===== config.mk =====
export PLATFORM = asap7
export DESIGN_NAME = branch_resolve_flat
export DESIGN_NICKNAME = d
export VERILOG_FILES = /design/src/rtl/branch_resolve_if.sv /design/src/rtl/branch_resolve.sv /design/src/flat_wrapper.sv
export SDC_FILE = /design/constraint.sdc
export NUM_CORES = 1
export LEC_CHECK = 0
export BUFFER_PORTS_ARGS = -buffer_cell BUFx2_ASAP7_75t_R
export CORE_MARGIN = 2
export CORE_UTILIZATION = 55
export CORNER = WC
export CTS_CLUSTER_DIAMETER = 25
export DETAILED_ROUTE_END_ITERATION = 10
export GPL_ROUTABILITY_DRIVEN = 0
export HOLD_SLACK_MARGIN = 2.0
export PLACE_DENSITY = 0.86
export SLEW_MARGIN = 10
export SYNTH_ARGS = -nofsm -noshare
export SYNTH_HDL_FRONTEND = slang
export SYNTH_SLANG_ARGS = --single-unit
export TNS_END_PERCENT = 100

===== constraint.sdc =====
# times in ps, capacitances in fF
create_clock -name clk -period 1011 [get_ports clk]
set_clock_uncertainty 10 [all_clocks]
set_input_delay 0 -clock clk [delete_from_list [all_inputs] [get_ports clk]]
set_output_delay 0 -clock clk [all_outputs]
set_load 5 [all_outputs]

===== src/rtl/branch_resolve_if.sv =====
// Decode-to-fetch branch bus. The decode side drives the branch, comparator and stall signals.
// The resolver drives the redirect, flush and statistics signals.
interface branch_resolve_if #(
    parameter int ADDR_BITS = 32,
    parameter int CNT_BITS  = 16
);
    logic                 br_valid;
    logic                 br_beq;
    logic                 br_bne;
    logic                 equal;
    logic                 not_equal;
    logic [ADDR_BITS-1:0] br_target;
    logic                 stall_in;

    logic                 redirect_valid;
    logic [ADDR_BITS-1:0] redirect_pc;
    logic                 flush_if;
    logic                 busy;
    logic                 illegal_pulse;
    logic [CNT_BITS-1:0]  taken_count;
    logic [CNT_BITS-1:0]  resolved_count;

    modport master (
        output br_valid, br_beq, br_bne, equal, not_equal, br_target, stall_in,
        input  redirect_valid, redirect_pc, flush_if, busy, illegal_pulse,
               taken_count, resolved_count
    );

    modport slave (
        input  br_valid, br_beq, br_bne, equal, not_equal, br_target, stall_in,
        output redirect_valid, redirect_pc, flush_if, busy, illegal_pulse,
               taken_count, resolved_count
    );
endinterface


===== src/rtl/branch_resolve.sv =====
// Resolves BEQ/BNE in decode and issues a registered PC redirect to fetch.
// Holds an IF flush window and keeps saturating taken/resolved statistics.
module branch_resolve #(
    parameter int ADDR_BITS    = 32,
    parameter int FLUSH_CYCLES = 1,
    parameter int CNT_BITS     = 16
) (
    input logic             clk,
    input logic             rst,
    branch_resolve_if.slave bus
);

    typedef enum logic {
        IDLE  = 1'b0,
        FLUSH = 1'b1
    } state_e;

    localparam logic [3:0]          FLUSH_LOAD = 4'(FLUSH_CYCLES - 1);
    localparam logic [CNT_BITS-1:0] CNT_MAX    = '1;
    localparam logic [CNT_BITS-1:0] CNT_ONE    = CNT_BITS'(1);

    state_e               state_q, state_d;
    logic [3:0]           flush_cnt_q, flush_cnt_d;
    logic                 redirect_valid_q;
    logic                 illegal_q;
    logic [ADDR_BITS-1:0] redirect_pc_q;
    logic [CNT_BITS-1:0]  taken_cnt_q;
    logic [CNT_BITS-1:0]  resolved_cnt_q;

    logic resolve;
    logic taken;
    logic illegal;

    // Branches arriving in FLUSH, including the last cycle, are squashed by fetch.
    assign resolve = bus.br_valid & ~bus.stall_in & (state_q == IDLE);
    assign taken   = resolve & ((bus.br_beq & ~bus.br_bne & bus.equal) |
                                (bus.br_bne & ~bus.br_beq & bus.not_equal));
    assign illegal = resolve & bus.br_beq & bus.br_bne;

    // NOTE: sequential state uses non-blocking assignments so every register
    // samples the pre-edge values, independent of process ordering.
    always_ff @(posedge clk) begin
        if (rst) begin
            state_q     <= IDLE;
            flush_cnt_q <= '0;
        end else begin
            state_q     <= state_d;
            flush_cnt_q <= flush_cnt_d;
        end
    end

    // NOTE: defaults first so every path assigns every output; no latches.
    always_comb begin
        state_d     = state_q;
        flush_cnt_d = flush_cnt_q;
        unique case (state_q)
            IDLE: begin
                if (taken) begin
                    state_d     = FLUSH;
                    flush_cnt_d = FLUSH_LOAD;
                end
            end
            FLUSH: begin
                if (flush_cnt_q == 4'd0) begin
                    state_d = IDLE;
                end else begin
                    flush_cnt_d = flush_cnt_q - 4'd1;
                end
            end
            default: state_d = IDLE;
        endcase
    end

    always_comb begin
        bus.flush_if = (state_q == FLUSH);
        bus.busy     = (state_q == FLUSH);
    end

    always_ff @(posedge clk) begin
        if (rst) begin
            redirect_valid_q <= 1'b0;
            illegal_q        <= 1'b0;
            redirect_pc_q    <= '0;
            taken_cnt_q      <= '0;
            resolved_cnt_q   <= '0;
        end else begin
            redirect_valid_q <= taken;
            illegal_q        <= illegal;
            if (taken) begin
                redirect_pc_q <= bus.br_target;
            end
            if (taken && taken_cnt_q != CNT_MAX) begin
                taken_cnt_q <= taken_cnt_q + CNT_ONE;
            end
            if (resolve && resolved_cnt_q != CNT_MAX) begin
                resolved_cnt_q <= resolved_cnt_q + CNT_ONE;
            end
        end
    end

    assign bus.redirect_valid = redirect_valid_q;
    assign bus.redirect_pc    = redirect_pc_q;
    assign bus.illegal_pulse  = illegal_q;
    assign bus.taken_count    = taken_cnt_q;
    assign bus.resolved_count = resolved_cnt_q;

endmodule

===== src/flat_wrapper.sv =====
// flat-port wrapper written by rule: the top's interface ports become plain ports
module branch_resolve_flat 
#(
    parameter int ADDR_BITS    = 32,
    parameter int FLUSH_CYCLES = 1,
    parameter int CNT_BITS     = 16
)
  (clk, rst, bus_br_valid, bus_br_beq, bus_br_bne, bus_equal, bus_not_equal, bus_br_target, bus_stall_in, bus_redirect_valid, bus_redirect_pc, bus_flush_if, bus_busy, bus_illegal_pulse, bus_taken_count, bus_resolved_count);
  branch_resolve_if #(.ADDR_BITS(ADDR_BITS), .CNT_BITS(CNT_BITS)) bus_i ();
  input logic clk;
  input logic rst;
  input wire logic [$bits(bus_i.br_valid)-1:0] bus_br_valid;
  input wire logic [$bits(bus_i.br_beq)-1:0] bus_br_beq;
  input wire logic [$bits(bus_i.br_bne)-1:0] bus_br_bne;
  input wire logic [$bits(bus_i.equal)-1:0] bus_equal;
  input wire logic [$bits(bus_i.not_equal)-1:0] bus_not_equal;
  input wire logic [$bits(bus_i.br_target)-1:0] bus_br_target;
  input wire logic [$bits(bus_i.stall_in)-1:0] bus_stall_in;
  output wire logic [$bits(bus_i.redirect_valid)-1:0] bus_redirect_valid;
  output wire logic [$bits(bus_i.redirect_pc)-1:0] bus_redirect_pc;
  output wire logic [$bits(bus_i.flush_if)-1:0] bus_flush_if;
  output wire logic [$bits(bus_i.busy)-1:0] bus_busy;
  output wire logic [$bits(bus_i.illegal_pulse)-1:0] bus_illegal_pulse;
  output wire logic [$bits(bus_i.taken_count)-1:0] bus_taken_count;
  output wire logic [$bits(bus_i.resolved_count)-1:0] bus_resolved_count;
  assign bus_i.br_valid = bus_br_valid;
  assign bus_i.br_beq = bus_br_beq;
  assign bus_i.br_bne = bus_br_bne;
  assign bus_i.equal = bus_equal;
  assign bus_i.not_equal = bus_not_equal;
  assign bus_i.br_target = bus_br_target;
  assign bus_i.stall_in = bus_stall_in;
  assign bus_redirect_valid = bus_i.redirect_valid;
  assign bus_redirect_pc = bus_i.redirect_pc;
  assign bus_flush_if = bus_i.flush_if;
  assign bus_busy = bus_i.busy;
  assign bus_illegal_pulse = bus_i.illegal_pulse;
  assign bus_taken_count = bus_i.taken_count;
  assign bus_resolved_count = bus_i.resolved_count;
  branch_resolve #(.ADDR_BITS(ADDR_BITS), .FLUSH_CYCLES(FLUSH_CYCLES), .CNT_BITS(CNT_BITS)) u_core (.clk(clk), .rst(rst), .bus(bus_i));
endmodule

# Word level (Yosys, flattened, before mapping)

Cells that the tools add are included.

Bits in registers: 71
Input bits: 40
Bits in read-only memories: 0
Bits in latches: 0
Memories kept: 0
Output and inout bits: 68
Bits in writable memories: 0
Logic and storage cells: 38

Reduce and logical (&&, ||, !) cells: 4
Multipliers: 0
Shift-type cells: 0
Bitwise gates (word level): 14
Divide/modulo/power cells: 0
Equality and inequality tests: 4
Mux-type cells: 6
Order comparisons: 0
Add/sub/neg operators: 3

Operators with widths:

| operator              | number |
|---|---|
| $add 16x1->16 const B | 2 |
| $ne 16x16->1 const B  | 2 |
| $and 1x1->1           | 9 |
| $mux 4                | 2 |
| $pmux 4 s2            | 1 |
| $logic_not 4->1       | 1 |
| $not 1->1             | 4 |
| $sub 4x1->4 const B   | 1 |
| $logic_and 1x1->1     | 2 |
| $mux 1                | 2 |
| $ne 2x1->1 const B    | 1 |
| $ne 2x2->1 const B    | 1 |
| $pmux 1 s2            | 1 |
| $reduce_and 2->1      | 1 |
| $or 1x1->1            | 1 |

# Logic depth before layout (Yosys ltp)

Gate-level depths: netlist of the first run.

Word-level depth: 7
Mapped depth: 8

# Least setup slack after synthesis of the first run

Ideal clock, no wire load.

Path kind: flip-flop to flip-flop
Start point: register u_core.resolved_cnt_q[2], in the netlist u_core.bus.resolved_count[2]
End point: register u_core.resolved_cnt_q[7], in the netlist u_core.bus.resolved_count[7]
Cell stages (with the launch flop): 8
Buffers on the path: 1
Slack: 546.0 ps
Required time: 973.7 ps
Arrival: 427.7 ps
Setup time: 27.3 ps
Cells stage by stage: DFFHQNx1 -> OR4x1 -> OR4x2 -> OR3x1 -> OR3x1 -> INVx1 -> OA211x2 -> BUFx3

Longest elaborated chain between the ends: 2

Ends and longest elaborated chain:

| item                                                                  | line                 | RTL |
|---|---|---|
| start, declared                                                       | branch_resolve.sv:28 | `logic [CNT_BITS-1:0] resolved_cnt_q;` |
| start signal, assigned                                                | branch_resolve.sv:96 | `resolved_cnt_q <= resolved_cnt_q + CNT_ONE;` |
| parallel branches: the longest is 2 deep, another holds $add 16x1->16 | n/a                  |  |

Parallel ways; which one is timed is not known.
A chain may end at the register's enable or synchronous reset.

# Worst setup path after layout of the first run

Start point: register u_core.state_q, in the netlist u_core.bus.busy
End point: register u_core.taken_cnt_q[3], in the netlist u_core.bus.taken_count[3]

Longest elaborated chain between the ends: 4

Ends and longest elaborated chain:

| item                   | line                 | RTL |
|---|---|---|
| start, declared        | branch_resolve.sv:22 | `state_e state_q, state_d;` |
| start signal, assigned | branch_resolve.sv:47 | `state_q <= state_d;` |
| $not 1->1              | branch_resolve.sv:35 | `assign resolve = bus.br_valid & ~bus.stall_in & (state_q == IDLE);` |
| $and 1x1->1            | branch_resolve.sv:35 |  |
| $and 1x1->1            | branch_resolve.sv:36 | `assign taken = resolve & ((bus.br_beq & ~bus.br_bne & bus.equal) \|` |
| $logic_and 1x1->1      | branch_resolve.sv:92 | `if (taken && taken_cnt_q != CNT_MAX) begin` |
| end signal, assigned   | branch_resolve.sv:93 | `taken_cnt_q <= taken_cnt_q + CNT_ONE;` |
| end, declared          | branch_resolve.sv:27 | `logic [CNT_BITS-1:0] taken_cnt_q;` |

No other way between the ends.

==> reports/metrics.csv, run 1 <==
metric,value,unit
fmax,1670,MHz
Area Overhead vs Synth,28.4,%
Hold Crit Class,input port to flip-flop,
placed wire-length estimate,792,um
chip height,13.4,um
H-tree depth,3,
Netlist cell types,29,
M4 WL post-DR,133,um
Post-synth ARST share,0,%
Finished Cell Area,62.7,sq um
fin crit share,59.2,%
Most used DFF post-synth,DFFHQNx1,
Post-DP Area,55.0,sq um
Clock Pin Slew Worst Setup and Hold Paths,60,ps
CTS tree,built,
"Remaining Overflow, GRT",0,
CP peak stage delay,127,ps
Power Density,2110,nW/um^2
Least-Margin Pin Slew,222,ps
Leakage,884,nW
"critical path fanouts, max",23,
R2R setup slack,413,ps
WP data arrival,664,ps
flop and latch count out of synthesis,71,
clk root buf,BUFx2,
final setup fails,0,
status,completed,
setup TNS,0,ps
Yosys Warn Count,1,
Final min period,598,ps
All-Layer GR Usage,7.66,%
Final Net Count,591,
vias in the first global route,3739,
die area,180,sq um
maxcap violations,0,
standard-cell rows,34,
M3 wire length,542,um
Crit Path Class,flip-flop to flip-flop,
Final Max Slew Viols,0,
Residual DRC,0,
hold_buf cts,79,
register area share after synthesis,42.4,%
DR iter-0 viols,126,
r2r startpoint,u_core.bus.busy,
Hold Startpoint,bus_br_target[0],
CP max stage cell,DFFHQNx1,
Syn Nets,443,
first-pass GRT wire length,1810,um
Hold Path Sink,u_core.bus.redirect_pc[0],
mean routed wirelength per cell,1.85,um
Worst VDD drop,0.911,mV
syn avg cell area,0.121,sq um
I/O Buffers,107,
initial core utilization,56.9,%
TritonCTS Buffers,9,
startpoint types,flip-flop,
worst rel slew slack,30.6,%
clk sinks,71,
reg-to-reg critical path endpoint,u_core.bus.taken_count[3],
Cells after Synth,403,
CTS Buffer Depth,2,
Top Family by Delay on Critical Path,simple AND/OR/NAND/NOR gates,
Hold Path Depth,5,
Crit path required time,1076,ps
share of cells above drive strength 1,56.3,%
PostCTS Resize Cnt,0,
largest net degree at the start of global routing,38,
post-route ant nets,0,
RSZ-0062 raised after global routing,no,
WP buf/inv,1,
via count,3939,
mapped cell area,48.8,sq um
antenna cell count,0,
Worst-Skew Late Latency,98,ps
Via density,6.31,
die width,13.4,um
FF-to-FF path depth,6,
WL M2,418,um
Final Hold Fails,0,
core area,85.8,sq um
Post-Route WL,1150,um
CP endpoint kind,flip-flop,
drt pass-1 iters,3,
number of I/O pins,108,
CP Cell Sequence,AND3x2 > OAI21x1 > BUFx2 > OR5x1 > XNOR2x2 > AND2x2,
Post-CTS Setup Repair Bufs,0,
routing by layer:
layer / up-vias / global-route usage, % / part of all wire (%)
M7: - / 0 / 0
M5: 0 / 2.72 / 5.1
M6: 0 / 0 / 0
M2: 2019 / 16.3 / 36
M3: 278 / 15.1 / 47
M4: 69 / 3.34 / 12
M1: 1573 / - / -
cells in the final DEF (no fill, tap or decap), drive strengths merged, types with 3 or more instances in the layout:
master  count
BUF       202
OR3        19
OR4        21
AND2       15
OAI21       7
OR5         4
INV        83
AOI211      3
AND3       17
XNOR2      12
AO21        6
OR2        36
NAND2       7
OA211      37
DFFHQN     71
NOR2        8
registers in the layout (all words and copies together) (netlist names):
| register | count |
|---|---|
| u_core.bus.busy | 1 |
| u_core.bus.taken_count | 16 |
| u_core.bus.resolved_count | 16 |
| u_core.bus.illegal_pulse | 1 |
| u_core.flush_cnt_q | 4 |
| u_core.bus.redirect_pc | 32 |
| u_core.bus.redirect_valid | 1 |
worst max path at each step:
stage,slack [ps],to,depth (start not counted),start
floorplan,546,u_core.bus.resolved_count[7],7,u_core.bus.resolved_count[2]
global placement,433,u_core.bus.taken_count[3],6,u_core.bus.busy
detailed placement,424,u_core.bus.taken_count[3],6,u_core.bus.busy
CTS,413,u_core.bus.taken_count[3],6,u_core.bus.busy
global route,388,u_core.bus.taken_count[3],6,u_core.bus.busy
finish,413,u_core.bus.taken_count[3],6,u_core.bus.busy
cells by family after synthesis:
kind of cell,share of synthesized area (%)
AO/OA/AOI/OAI,13.7
XOR/XNOR,3.97
buffers and inverters,15.0
flip-flops,42.4
AND/OR/NAND/NOR,24.9
worst register-to-register path: stages (launching register included):
cell and delay, ps:
DFFHQNx1 127, AND3x2 80, OAI21x1 85, BUFx2 104, OR5x1 96, XNOR2x2 48, AND2x2 28
Yosys cell counts (3+ instances only):
| library cell | number | area share, % |
|---|---|---|
| INVx1 | 80 | 7.2 |
| DFFHQNx1 | 71 | 42 |
| BUFx2 | 49 | 7.3 |
| OA211x2 | 37 | 8.8 |
| OR2x2 | 36 | 6.5 |
| OR3x1 | 18 | 3.2 |
| OR4x1 | 17 | 3.6 |
| AND3x1 | 16 | 2.9 |
| AND2x2 | 14 | 2.5 |
| XNOR2x2 | 11 | 3.6 |
| NOR2x1 | 8 | 1.4 |
| NAND2x1 | 7 | 1.3 |
| OAI21x1 | 7 | 1.7 |
| AO21x1 | 6 | 1.1 |
| OR4x2 | 4 | 0.96 |
| OR5x1 | 4 | 0.96 |
| AOI211x1 | 3 | 1.1 |
power by group:
group          switching, mW  internal [mW]  leakage (nW)
Sequential          0.000519         0.0668           181
Clock                 0.0238         0.0249          33.5
Combinational        0.00750        0.00773           670
Total                 0.0318         0.0995           884
area by class of cell:
cell class	count	area, sq um
fillers	383	23.1
flip-flops and latches	71	20.7
clock inverters	2	0.175
repair buffers	188	13.7
well taps	68	1.98
clock buffers	14	1.74
multi-input cells	200	20.8
inverters	81	3.57
through the flow:
step	hold slack (ps)	instances	util [%]	worst slack (ps)	power, mW
2_1_floorplan	-6.71	403	-	546	0.0794
3_3_place_gp	24.4	529	64.1	433	0.0822
3_5_place_dp	25.4	529	64.1	424	0.0823
4_1_cts	8.53	624	73.1	413	0.132
5_1_grt	3.55	624	73.1	388	0.135
6_report	11.0	624	73.1	413	0.132
Note: power is estimated with default switching activity, not from simulation.
==> run 2: changes to the inputs <==
CORE_UTILIZATION = 53   (was 55)
PLACE_DENSITY = 0.83   (was 0.86)
clock period = 615 ps   (was 1011 ps; I/O delays follow)
==> reports/metrics.csv, run 2 (synthesis gave the netlist of run 1 again) <==
metric,value,unit,change
"Remaining Overflow, GRT",0,,unchanged
worst rel slew slack,13.8,%,-17 points
Final Net Count,593,,+0.34%
PostCTS Resize Cnt,0,,unchanged
Clock Pin Slew Worst Setup and Hold Paths,58,ps,-3 ps
Leakage,897,nW,+1.4%
Crit path required time,680,ps,-396 ps
final setup fails,0,,unchanged
first-pass GRT wire length,1840,um,+1.2%
H-tree depth,3,,unchanged
Hold Path Sink,u_core.bus.redirect_pc[28],,
Final min period,499,ps,-99.5 ps
M3 Use GR,15.9,%,+0.79 points
placed wire-length estimate,803,um,+1.4%
Crit Path Class,flip-flop to flip-flop,,
All-Layer GR Usage,7.74,%,+0.074 points
clk root buf,BUFx2,,
Residual DRC,0,,unchanged
post-route ant nets,0,,unchanged
routing usage on M2,15.8,%,-0.47 points
setup TNS,0,ps,unchanged
reg-to-reg critical path endpoint,u_core.bus.resolved_count[7],,
Worst VDD drop,1.66,mV,+82%
chip height,13.6,um,+1.3%
I/O Buffers,107,,unchanged
share of cells above drive strength 1,56.5,%,+0.16 points
DR iter-0 viols,136,,+7.9%
"critical path fanouts, max",4,,-83%
die area,185,sq um,+2.6%
Hold Crit Class,input port to flip-flop,,
drt pass-1 iters,4,,+1
vias in the first global route,3749,,+0.27%
fin util,72.5,%,-0.59 points
Largest register FFs,32,,unchanged
FF-to-FF path depth,7,,+1
Final Hold Fails,0,,unchanged
CP Cell Sequence,OR4x1 > OR4x2 > BUFx2 > OR3x1 > OR3x1 > INVx1 > OA211x2,,
WP data arrival,564,ps,-99 ps
GR peak layer,M3,,
Final Max Slew Viols,0,,unchanged
Worst-Skew Late Latency,97,ps,-2 ps
r2r startpoint,u_core.bus.resolved_count[2],,
most frequent cells in the layout,"199 x BUFx2, 79 x INVx1, 71 x DFFHQNx1, 37 x OA211x2, 36 x OR2x2",,
R2R setup slack,116,ps,-297 ps
number of I/O pins,108,,unchanged
Fillers,438,,+14%
CTS Buffer Depth,2,,unchanged
CP peak stage delay,108,ps,-19 ps
Hold Path Depth,5,,unchanged
mean routed wirelength per cell,1.89,um,+2.4%
Power Density,3660,nW/um^2,+73%
RSZ-0062 raised after global routing,no,,
CP max stage cell,DFFHQNx1,,
TritonCTS Buffers,9,,unchanged
largest net degree at the start of global routing,57,,+50%
fin crit share,81.1,%,+22 points
antenna cell count,0,,unchanged
via count,3921,,-0.46%
Layout Cells excl Fill,626,,+0.32%
M4 Use GR,3.17,%,-0.16 points
Area Overhead vs Synth,29.6,%,
startpoint types,flip-flop,,
standard-cell rows,34,,unchanged
core area,87.2,sq um,+1.7%
Hold Startpoint,bus_br_target[28],,
initial core utilization,55.9,%,-0.97 points
Post-Route WL,1180,um,+2.7%
Via density,6.26,,-0.77%
"leading cell type in the layout, fill and taps excluded",BUFx2,,
fmax,2000,MHz,+20%
Finished Cell Area,63.2,sq um,+0.91%
die width,13.6,um,+1.3%
maxcap violations,0,,unchanged
CTS tree,built,,
clk sinks,71,,unchanged
status,completed,,
Least-Margin Pin Slew,276,ps,+53.7 ps
DP Cell Count,531,,+0.38%
Post-DP Area,55.1,sq um,+0.27%
CP endpoint kind,flip-flop,,
cell mode on critical path,OR3x1,,
run 2: power breakdown:
part	internal, mW	switching (mW)	total, mW
Clock	0.0558	0.0385	0.0943
Combinational	0.0128	0.0126	0.0261
Sequential	0.110	0.000854	0.111
run 2: repair_timing:
action | CTS | global route
hold buffers | 79 | 0
endpoints found under the hold margin | 45 | 0
setup buffers | 0 | 0
run 2: routing by layer:
metal  part of all wire, %  up-vias  wire, um
M7                       0        -         0
M6                       0        0         0
M5                     5.0        0        59
M4                      10       64       118
M3                      48      268       574
M2                      36     2013       432
M1                       -     1576         -
run 2: how the worst max path moves through the flow:
stage / cells after the start / slack, ps / startpoint / end
after detailed placement: 6 / 133 / u_core.bus.resolved_count[2] / u_core.bus.resolved_count[13]
final: 7 / 116 / u_core.bus.resolved_count[2] / u_core.bus.resolved_count[7]
after floorplan: 7 / 150 / u_core.bus.resolved_count[2] / u_core.bus.resolved_count[7]
after CTS: 7 / 118 / u_core.bus.resolved_count[2] / u_core.bus.resolved_count[7]
after global placement: 6 / 143 / u_core.bus.resolved_count[2] / u_core.bus.resolved_count[10]
after global routing: 6 / 107 / u_core.bus.busy / u_core.flush_cnt_q[2]
run 2: area by class of cell:
| class | count | area (sq um) | share of cell area (%) |
|---|---|---|---|
| Multi-Input combinational cell | 200 | 20.8 | 32.9 |
| Sequential cell | 71 | 20.7 | 32.7 |
| Timing Repair Buffer | 190 | 13.9 | 21.9 |
| Inverter | 81 | 3.57 | 5.65 |
| Clock buffer | 15 | 2.26 | 3.57 |
| Tap cell | 68 | 1.98 | 3.14 |
| Clock inverter | 1 | 0.0729 | 0.115 |
run 2: worst max-delay path: cells and delay by family, from the launching register on:
kind | cells | cell delay (ps)
AO/OA/AOI/OAI | 1 | 40
buffers and inverters | 2 | 61
flip-flops | 1 | 108
AND/OR/NAND/NOR | 4 | 260
run 2: stage by stage:
step	total power, mW	setup WS, ps	hold slack [ps]
after floorplan	0.130	150	-6.71
after global placement	0.135	143	24.8
after detailed placement	0.135	133	25.4
after CTS	0.231	118	8.08
after global routing	0.237	107	3.84
final	0.231	116	13.0
